File: config.mk
export PLATFORM = asap7
export DESIGN_NAME = clock_sequencer
export DESIGN_NICKNAME = d
export VERILOG_FILES = /design/src/rtl/clock_sequencer.sv
export SDC_FILE = /design/constraint.sdc
export NUM_CORES = 1
export LEC_CHECK = 0
export BUFFER_PORTS_ARGS = -buffer_cell BUFx2_ASAP7_75t_R
export CAP_MARGIN = 10
export CELL_PAD_IN_SITES_DETAIL_PLACEMENT = 1
export CELL_PAD_IN_SITES_GLOBAL_PLACEMENT = 1
export CORE_UTILIZATION = 53
export CORNER = BC
export DETAILED_ROUTE_END_ITERATION = 16
export PLACE_DENSITY = 0.91
export SKIP_LAST_GASP = 1
export SYNTH_ARGS = -nofsm -noshare
export SYNTH_HDL_FRONTEND = slang
export SYNTH_SLANG_ARGS = --single-unit
File: constraint.sdc
# times in ps, capacitances in fF
create_clock -name i_SYS_CLOCK -period 460 [get_ports i_SYS_CLOCK]
set_input_delay 23 -clock i_SYS_CLOCK [delete_from_list [all_inputs] [get_ports i_SYS_CLOCK]]
set_output_delay 23 -clock i_SYS_CLOCK [all_outputs]
set_load 2 [all_outputs]
File: src/rtl/clock_sequencer.sv
// rtl/clock_sequencer.sv - CPU clock mode controller: tick divider, button debounce, run/step/burst/halt sequencing
module clock_sequencer #(
  parameter logic [31:0] DIVISOR  = 32'h00FFFFFF,
  parameter logic [15:0] DEBOUNCE = 16'd50000,
  parameter int          CNT_W    = 16
) (
  input  logic             i_SYS_CLOCK,
  input  logic             i_RESET,
  input  logic             i_HALT,
  input  logic             i_STEP_TOGGLE,
  input  logic             i_STEP_CLOCK,
  input  logic             i_BURST_START,
  input  logic [CNT_W-1:0] i_BURST_COUNT,
  output logic             o_TICK,
  output logic [1:0]       o_MODE,
  output logic [CNT_W-1:0] o_REMAINING
);

  typedef enum logic [1:0] {
    RUN    = 2'd0,
    STEP   = 2'd1,
    BURST  = 2'd2,
    HALTED = 2'd3
  } mode_t;

  // Button lane 0 is the run/step toggle, lane 1 is the step button.
  logic [1:0]       btn_raw;
  logic [1:0]       sync1_q, sync2_q;
  logic [1:0]       lvl_q, lvl_d;
  logic [1:0]       ev_q, ev_d;
  logic [1:0][15:0] cnt_q, cnt_d;
  logic             ev_toggle, ev_step;

  mode_t            state_q, state_d;
  logic [31:0]      div_q, div_d, div_next;
  logic [CNT_W-1:0] rem_q, rem_d;
  logic             tick_q, tick_d;
  logic             div_wrap, burst_ok, last_tick;

  assign btn_raw   = {i_STEP_CLOCK, i_STEP_TOGGLE};
  assign ev_toggle = ev_q[0];
  assign ev_step   = ev_q[1];

  // Debounce: count consecutive synchronized samples that disagree with the
  // accepted level; accept after DEBOUNCE of them and flag a rising event.
  always_comb begin
    lvl_d = lvl_q;
    ev_d  = '0;
    cnt_d = '0;
    for (int i = 0; i < 2; i++) begin
      if (sync2_q[i] != lvl_q[i]) begin
        if (cnt_q[i] == DEBOUNCE - 16'd1) begin
          lvl_d[i] = sync2_q[i];
          ev_d[i]  = sync2_q[i];
        end else begin
          cnt_d[i] = cnt_q[i] + 16'd1;
        end
      end
    end
  end

  // Button synchronizers, accepted levels, stable counters and event pulses.
  always_ff @(posedge i_SYS_CLOCK or posedge i_RESET) begin
    if (i_RESET) begin
      sync1_q <= '0;
      sync2_q <= '0;
      lvl_q   <= '0;
      cnt_q   <= '0;
      ev_q    <= '0;
    end else begin
      sync1_q <= btn_raw;
      sync2_q <= sync1_q;
      lvl_q   <= lvl_d;
      cnt_q   <= cnt_d;
      ev_q    <= ev_d;
    end
  end

  // Divider wrap is only reachable in RUN/BURST; elsewhere the count sits at 0.
  assign div_wrap  = (div_q == DIVISOR - 32'd1);
  assign div_next  = div_wrap ? 32'd0 : div_q + 32'd1;
  assign burst_ok  = i_BURST_START && (i_BURST_COUNT != '0);
  assign last_tick = div_wrap && (rem_q == CNT_W'(1));

  // Mode register plus the registered tick, burst counter and divider.
  always_ff @(posedge i_SYS_CLOCK or posedge i_RESET) begin
    if (i_RESET) begin
      state_q <= RUN;
      div_q   <= '0;
      rem_q   <= '0;
      tick_q  <= 1'b0;
    end else begin
      state_q <= state_d;
      div_q   <= div_d;
      rem_q   <= rem_d;
      tick_q  <= tick_d;
    end
  end

  // Next mode: halt overrides everything, then toggle, then burst handling.
  always_comb begin
    state_d = state_q;
    if (i_HALT) begin
      state_d = HALTED;
    end else begin
      case (state_q)
        RUN:     if (ev_toggle) state_d = STEP;
        STEP: begin
          if (ev_toggle)     state_d = RUN;
          else if (burst_ok) state_d = BURST;
        end
        BURST:   if (ev_toggle || last_tick) state_d = STEP;
        default: state_d = HALTED;
      endcase
    end
  end

  // Tick, remaining count and divider; the divider restarts on every mode change.
  always_comb begin
    tick_d = 1'b0;
    rem_d  = rem_q;
    div_d  = '0;
    if (!i_HALT) begin
      case (state_q)
        RUN: begin
          if (!ev_toggle) begin
            div_d  = div_next;
            tick_d = div_wrap;
          end
        end
        STEP: begin
          if (!ev_toggle) begin
            if (burst_ok) rem_d  = i_BURST_COUNT;
            else          tick_d = ev_step;
          end
        end
        BURST: begin
          if (ev_toggle) begin
            rem_d = '0;
          end else begin
            div_d = div_next;
            if (div_wrap) begin
              tick_d = 1'b1;
              rem_d  = rem_q - CNT_W'(1);
            end
          end
        end
        default: ;
      endcase
    end
  end

  assign o_TICK      = tick_q;
  assign o_MODE      = state_q;
  assign o_REMAINING = rem_q;

endmodule

==> results.yml, run 1 <==
status:
  status: "finished, final reports clean"
drt:
  ant_nets: 0
  drcViolationCount: 0
  first_pass_iters: 4
  wl_um: 1370
  vias: 4924
  drtIter0Drc: 103
  wl_per_cell_um: 1.97
  viasPerCell: 7.06
worst_setup_path:
  worst-endpoint-arrival_ps: 333
  rrSetupSlack_ps: 162
  end_kind: "register"
  worst_setup_path_start_kind: "register"
  r2r_end: "div_q[31]"
  reg2reg_depth: 6
  crit_required_ps: 495
  cp_max_fo: 9
  crit_type: "register to register"
  r2r_start: "div_q[0]"
placement:
  dp_hpwl_um: 972
  dp_cells: 657
  pre_cts_ws_ps: 168
  io_buffer_count: 40
  place.gp.congestion: 0.586
sta:
  rsz0062_at_grt: "false"
  setup_viol: 0
  finalMaxSlewViolations: 0
  timing.final.ws_setup_ps: 162
  period_minus_slack_ps: 298
  fin_skew_ps: 3.38
  finalCritPeriodShare_pct: 64.8
  slew_headroom_pct: 45.9
  hold_viol_final: 0
  tns_ps: 0
  fmax_mhz: 3360
  tightest_slew_ps: 173
final_layout:
  n_antenna_cell: 0
  syn_to_final_growth_pct: 17.0
  final_core_util_pct: 64.1
  layout.nets: 632
  post_layout_nonfiller_instances: 697
  drive_gt1_share_pct: 24.2
cts:
  clk_latency_ps: 49
  cts_tree: "built"
  ctsResizeCount: 0
  clk_pin_slew_worst_paths_ps: 19
  root_buffer: "BUFx4"
  cts_buffer_depth: 2
  cts_num_sinks: 91
  cts_made_buffers: 9
  h-tree-depth: 3
logic_synthesis:
  syn_area_um2: 68.8
  syn_inst: 458
  synth_most_common_cell: "DFFASRHQNx1"
  ys.flop_type: "DFFASRHQNx1"
  ys_ff_latch: 91
  yosysTopAreaCellShare_pct: 50.1
  syn_avg_cell_area_um2: 0.150
  synth_common_cells: "91 x DFFASRHQNx1, 62 x AND3x1, 46 x NAND2x1"
  yosys_warnings: 1
  yosysTopAreaCell: "DFFASRHQNx1"
  synthArstFlopShare_pct: 100
  synth_cell_types: 33
  yosysSeqAreaShare_pct: 50.1
  synth.area.top_cells: "DFFASRHQNx1 50%, AND3x1 7.9%, NAND2x1 5.8%"
min_path:
  min-delay-start: "i_HALT"
  worstHoldPathType: "input port to register"
  min_to: "o_MODE[0]"
  holdPathStages: 3
die:
  io_pins: 41
  row_count: 41
  die-area_um2: 179
  die_h_um: 13.4
  core-area_um2: 126
  die_width_um: 13.4
  initial_core_util_pct: 54.8
power:
  p_leak_uw: 0.0362
  vdd.ir_drop.worst_v: 0.00182
  p_per_area_mw_per_mm2: 5320
job:
  maxCapViolCount: 0
grt:
  track_usage_pct: 9.64
  grt_pass1_wl_um: 2260
  use_m3_pct: 20.3
  grt_max_degree: 53
  grt.busiest_layer: "M2"
  gr-usage-m2_pct: 21.6
  overflow: 0
  grt_pass1_vias: 4729
  use_m4_pct: 1.85
==> metal layers <==
| metal | part of all wire [%] | routed length, um |
|---|---|---|
| M7 | 0 | 0 |
| M2 | 37 | 509 |
| M5 | 3.4 | 46 |
| M4 | 6.5 | 89 |
| M6 | 0 | 0 |
| M3 | 53 | 726 |
==> final cells by class <==
class	instances	area, um2
fill	943	45.1
clock inverter	3	0.248
sequential	91	34.5
timing repair buffer	66	4.84
clock buffer	13	1.47
inverter	39	1.72
tap	82	2.39
multi-input combinational	312	31.3
tie	91	3.98
==> power by group <==
group          leakage (uW)  switching (uW)  internal, uW  total (uW)
Sequential          0.00945            8.20           185         193
Combinational        0.0255            30.4          22.5        52.9
Clock               0.00133             101          80.5         182
==> what timing repair did <==
action | in CTS | in global routing
setup buffers | 0 | 0
hold buffers | 22 | 2
hold endpoints to repair | 19 | 2
==> cell families (layout without fill, tap and decap cells) <==
kind of cell	Yosys count	in the layout	synth area share, %
other	1	91	0.0636
buffers and inverters	54	121	4.28
and+or+nand+nor	221	221	29.5
xor gates and xnor gates	15	15	3.50
DFF	91	91	50.1
AOI/OAI and AO/OA	76	76	12.5
==> per-stage QoR <==
stage / area, um2 / power, uW / hold slack, ps
floorplan: 72.7 / 233 / 13.0
global placement: 77.0 / 246 / 24.1
detailed placement: 77.0 / 246 / 24.2
CTS: 80.3 / 429 / 0.0636
global route: 80.5 / 443 / 1.91
finish: 80.5 / 428 / 3.12
==> worst max-delay path by stage <==
stage | from | endpoint | slack (ps)
after global routing | div_q[0] | div_q[31] | 159
after detailed placement | div_q[0] | div_q[31] | 168
after global placement | div_q[0] | div_q[31] | 174
final | div_q[0] | div_q[31] | 162
after CTS | div_q[0] | div_q[31] | 164
after floorplan | div_q[0] | div_q[31] | 188
==> cells in the final DEF, fill, tap and decap left out, types with 2 or more instances in the layout <==
cell type / n
OAI21x1: 18
DFFASRHQNx1: 91
BUFx2: 66
INVx4: 2
NAND2x1: 46
AND2x4: 2
OR5x1: 11
OR4x1: 16
XOR2x2: 13
AND4x1: 8
OA21x2: 5
OR2x2: 23
XNOR2x2: 2
NOR2x1: 4
AND2x2: 17
AOI21x1: 8
AND3x1: 62
BUFx3: 2
AO221x1: 2
AO21x1: 20
OR3x1: 26
TIEHIx1: 91
BUFx4: 9
INVx1: 38
AO22x1: 10
AO32x1: 10
AND5x1: 3
==> critical path, cell delays in order, from the launching register on <==
cell and delay [ps]:
DFFASRHQNx1 61, OR5x1 55, OR4x1 50, OR3x2 37
OR5x1 38, XOR2x2 27, AND2x4 13
==> sequential cells by signal, indices dropped and copies added (netlist names) <==
register,flops
cnt_q,32
div_q,32
ev_q,2
lvl_q,2
o_MODE,2
o_REMAINING,16
o_TICK,1
sync1_q,2
sync2_q,2
Power figures use the tool's default switching activity.
==> inputs of run 2 (changes only) <==
CORE_UTILIZATION = 45   (was 53)
PLACE_DENSITY = 0.82   (was 0.91)
clock period = 270 ps   (was 460 ps; I/O delays follow)
==> run 2 against run 1 <==
Routed wire length up 0.66%. Critical path depth up 2. Fmax up 14%. Count of clock-buffer cells in the layout down 1. Sequential share of layout area down 1.1 points. Via count up 0.83%. Design area up 2.7%. Clock power up 68%. Cell count up 4.4%.
==> results.yml, run 2 (synthesis results as in run 1) <==
status:
  status: "finished, final reports clean"
grt:
  grt_pass1_vias: 4854
  grt_max_degree: 44
  track_usage_pct: 8.37
  overflow: 0
  grt_pass1_wl_um: 2290
power:
  p_per_area_mw_per_mm2: 8860
  p_leak_uw: 0.0384
  vdd.ir_drop.worst_v: 0.00238
die:
  die_width_um: 14.4
  die_h_um: 14.4
  core-area_um2: 150
  initial_core_util_pct: 46.0
  row_count: 45
  die-area_um2: 206
  io_pins: 41
worst_setup_path:
  cpMaxStageDelayCell: "DFFASRHQNx1"
  worst-endpoint-arrival_ps: 307
  crit_required_ps: 316
  end_kind: "register"
  crit_path_frequent_cell: "OR5x1"
  crit_type: "register to register"
  worst_setup_path_start_kind: "register"
  path_cells: "OR4x1 > OR5x1 > OR5x1 > AOI211x1 > BUFx6f > AO21x1 > OAI21x1 > BUFx2"
  critPathMaxStageDelay_ps: 54
  cp_max_fo: 28
cts:
  cts_setup_buffers: 0
  cts_buffer_depth: 2
  root_buffer: "BUFx4"
  cts_made_buffers: 9
  cts_num_sinks: 91
  ctsResizeCount: 0
  clk_latency_ps: 49
  h-tree-depth: 3
  cts_tree: "built"
  clk_pin_slew_worst_paths_ps: 19
  cts_hold_buf: 33
sta:
  slew_headroom_pct: 68.7
  setup_viol: 0
  fmax_mhz: 3830
  tns_ps: 0
  fin_skew_ps: 3.61
  period_minus_slack_ps: 261
  hold_viol_final: 0
  rsz0062_at_grt: "false"
  finalCritPeriodShare_pct: 96.8
  finalMaxSlewViolations: 0
  tightest_slew_ps: 100
  timing.final.ws_setup_ps: 8.75
final_layout:
  final_core_util_pct: 55.3
  syn_to_final_growth_pct: 20.2
  multi_input_area_um2: 31.3
  fill_cells: 1043
  regArea_um2: 34.5
  n_antenna_cell: 0
  drive_gt1_share_pct: 27.0
  layout.nets: 656
  mostFrequentLayoutCells: "91 x DFFASRHQNx1, 91 x TIEHIx1, 78 x BUFx2"
min_path:
  worstHoldPathType: "input port to register"
drt:
  drcViolationCount: 0
  vias: 4965
  drtIter0Drc: 128
  viasPerCell: 6.82
  wl_per_cell_um: 1.90
  wl_um: 1380
  first_pass_iters: 4
  ant_nets: 0
placement:
  dp_hpwl_um: 967
  pre_cts_ws_ps: 15.8
  io_buffer_count: 40
  place.gp.congestion: 0.551
job:
  maxCapViolCount: 0
[run 2: changes by cell type in the layout (fill, tap and decap cells not counted)]
cell	previous run	this run
BUFx2	66	78
BUFx3	2	11
BUFx6f	0	2
INVx4	2	1
INVx5	0	1
[run 2: path summary, 6_finish.rpt]
check / from / endpoint / slack, ps / cells after the start
hold / removal: i_BURST_COUNT[9] / o_REMAINING[9] / 3 / 4
min in group asynchronous: i_RESET / o_REMAINING[10] / 7 / 4
setup / recovery: div_q[15] / o_REMAINING[11] / 9 / 8
setup reg to reg: div_q[15] / o_REMAINING[11] / 9 / 8
hold reg to reg: sync1_q[1] / sync2_q[1] / 31 / 1
max in group asynchronous: i_RESET / div_q[13] / 192 / 5
[run 2: metal layers]
metal  part of all wire, %  wire length [um]  GRT usage, %  up-vias
M7                       0                 0             0        -
M2                      38               523          18.8     2832
M1                       -                 -             -     1876
M3                      53               733          17.5      218
M6                       0                 0             0        0
M5                     2.6                36          2.70        0
M4                     6.3                87          1.83       39
[run 2: stage by stage]
step / cell area (um2) / cells / power, uW / hold WS, ps
2_1_floorplan: 72.7 / 548 / 397 / 3.53
3_3_place_gp: 78.3 / 676 / 422 / 14.7
3_5_place_dp: 78.3 / 676 / 423 / 14.7
4_1_cts: 82.4 / 724 / 735 / 0.114
5_1_grt: 82.7 / 728 / 758 / 0.0646
6_report: 82.7 / 728 / 732 / 3.03
[run 2: cell type report]
type	count	area share, %
Tie cell	91	4.82
Clock buffer	12	1.69
Tap cell	90	3.18
Sequential cell	91	41.7
Timing Repair Buffer	90	8.31
Clock inverter	3	0.318
Inverter	39	2.08
Multi-Input combinational cell	312	37.9
[run 2: where the power goes]
group / internal (uW) / leakage (uW) / switching (uW)
logic: 44.0 / 0.0276 / 54.7
registers: 315 / 0.00945 / 12.8
clock network: 133 / 0.00130 / 173
[run 2: worst max-delay path: cells and delay by family, from the launching register on]
| family | cells | cell delay (ps) |
|---|---|---|
| compound gates | 3 | 43 |
| simple gates | 3 | 117 |
| buf+inv | 2 | 40 |
| flops | 1 | 54 |
==> inputs of run 3 (changes only) <==
CORE_UTILIZATION = 49   (was 45)
PLACE_DENSITY = 0.85   (was 0.82)
clock period = 257 ps   (was 270 ps; I/O delays follow)
==> run 3 against run 2 <==
Sequential share of layout area down 0.65 points. Count of clock-buffer cells in the layout down 3. Hold slack worse by 0.96 ps. Routed wire length up 4.7%. Critical path depth down 2. Fmax up 6.6%. Combinational power up 7%. Sequential power up 5%. Largest cell class unchanged.
==> results.yml, run 3 (synthesis results as in run 1) <==
worst_setup_path:
  crit_required_ps: 297
  worst-endpoint-arrival_ps: 285
  crit_type: "register to register"
  end_kind: "register"
  reg2reg_depth: 6
  worst_setup_path_start_kind: "register"
  r2r_start: "div_q[2]"
  cp_max_fo: 5
  crit_start: "div_q[2]"
  r2r_end: "div_q[31]"
  rrSetupSlack_ps: 12
  crit_path_end: "div_q[31]"
placement:
  dp_hpwl_um: 984
  io_buffer_count: 40
  dpl_cell_area_um2: 79.1
  place.gp.congestion: 0.546
  dp_cells: 682
drt:
  viasPerCell: 6.91
  ant_nets: 0
  first_pass_iters: 4
  wl_um: 1450
  drcViolationCount: 0
  drtIter0Drc: 128
  wl_per_cell_um: 1.95
  vias: 5117
cts:
  cts_buffer_depth: 2
  root_buffer: "BUFx4"
  clk_latency_ps: 52
  cts_made_buffers: 9
  h-tree-depth: 3
  clk_pin_slew_worst_paths_ps: 24
  cts_num_sinks: 91
  cts_tree: "built"
die:
  die-area_um2: 192
  die_h_um: 13.8
  die_width_um: 13.8
  initial_core_util_pct: 50.3
  core-area_um2: 137
  row_count: 43
  io_pins: 41
sta:
  rsz0062_at_grt: "false"
  hold_viol_final: 0
  hold_ws_ps: 2.07
  period_minus_slack_ps: 245
  tightest_slew_ps: 120
  finalMaxSlewViolations: 0
  slew_headroom_pct: 62.5
  finalCritPeriodShare_pct: 95.3
  fmax_mhz: 4080
  setup_viol: 0
  fin_skew_ps: 5.52
power:
  p_per_area_mw_per_mm2: 9000
  p_leak_uw: 0.0401
  vdd.ir_drop.worst_v: 0.00415
final_layout:
  n_antenna_cell: 0
  finalInstanceArea_um2: 84.0
  fill_cells: 1010
  drive_gt1_share_pct: 28.9
  mostFrequentLayoutCells: "91 x DFFASRHQNx1, 91 x TIEHIx1, 82 x BUFx2"
  layout.nets: 672
  syn_to_final_growth_pct: 22.0
  regArea_um2: 34.5
  post_layout_nonfiller_instances: 741
  multi_input_area_um2: 31.3
min_path:
  worstHoldPathType: "input port to register"
grt:
  overflow: 0
  track_usage_pct: 9.33
  grt_max_degree: 38
  grt_pass1_wl_um: 2380
  grt_pass1_vias: 4966
job:
  maxCapViolCount: 0
status:
  status: "finished, final reports clean"
==> run 3: cell count changes in the layout (fill, tap and decap cells not counted), sizes merged <==
cell / delta
CKINVDC: +1
BUF: +13
INV: +3
==> run 3: timing repair <==
action,4_1_cts,5_1_grt
endpoints found under the setup margin,0,3
endpoints found under the hold margin,56,1
hold buffers,41,1
setup buffers,0,1
resized for setup,0,0
==> run 3: critical path, stage by stage, from the launching register on <==
cell,delay [ps]
DFFASRHQNx1,55
OR5x1,37
OR4x1,35
OR3x2,33
OR5x1,33
XOR2x2,27
AND2x4,13
==> run 3: worst min-delay path by stage <==
stage / endpoint / cells past startpoint / slack, ps / startpoint
final: o_TICK / 4 / 2 / i_BURST_START
after global routing: o_REMAINING[11] / 5 / 0.2 / i_BURST_COUNT[11]
after CTS: o_REMAINING[11] / 5 / 0.1 / i_BURST_COUNT[11]
after detailed placement: sync1_q[1] / 1 / 14 / i_STEP_CLOCK
after global placement: sync1_q[0] / 1 / 14 / i_STEP_TOGGLE
after floorplan: sync1_q[0] / 0 / 3 / i_STEP_TOGGLE
==> run 3: power breakdown <==
group | internal, uW | switching [uW]
sequential | 330 | 13.5
clock | 103 | 203
combinational | 47.3 | 58.5
total | 480 | 275
==> run 3: final cells by class <==
| type | instances | area share (%) |
|---|---|---|
| clock buffers | 9 | 1.09 |
| clock inverters | 7 | 0.990 |
| inverters | 39 | 2.05 |
| multi-input cells | 312 | 37.3 |
| flip-flops and latches | 91 | 41.1 |
| well taps | 86 | 2.99 |
| tie cells | 91 | 4.74 |
| repair buffers | 106 | 9.76 |
==> run 3: through the flow <==
stage | power (uW) | setup WS, ps | utilization [%] | setup TNS, ps
2_1_floorplan | 417 | -9.39 | - | -15.4
3_3_place_gp | 443 | 16.2 | 57.8 | 0
3_5_place_dp | 444 | 12.4 | 57.8 | 0
4_1_cts | 754 | 9.42 | 61.3 | 0
5_1_grt | 780 | 2.96 | 61.4 | 0
6_report | 755 | 12.0 | 61.4 | 0
==> run 3: metal layers <==
layer	share of wire [%]	routed length [um]	GRT usage [%]
M2	37	530	20.5
M3	54	782	20.2
M4	6.2	90	1.74
M5	2.8	41	3.13
M6	0	0	0
M7	0	0	0
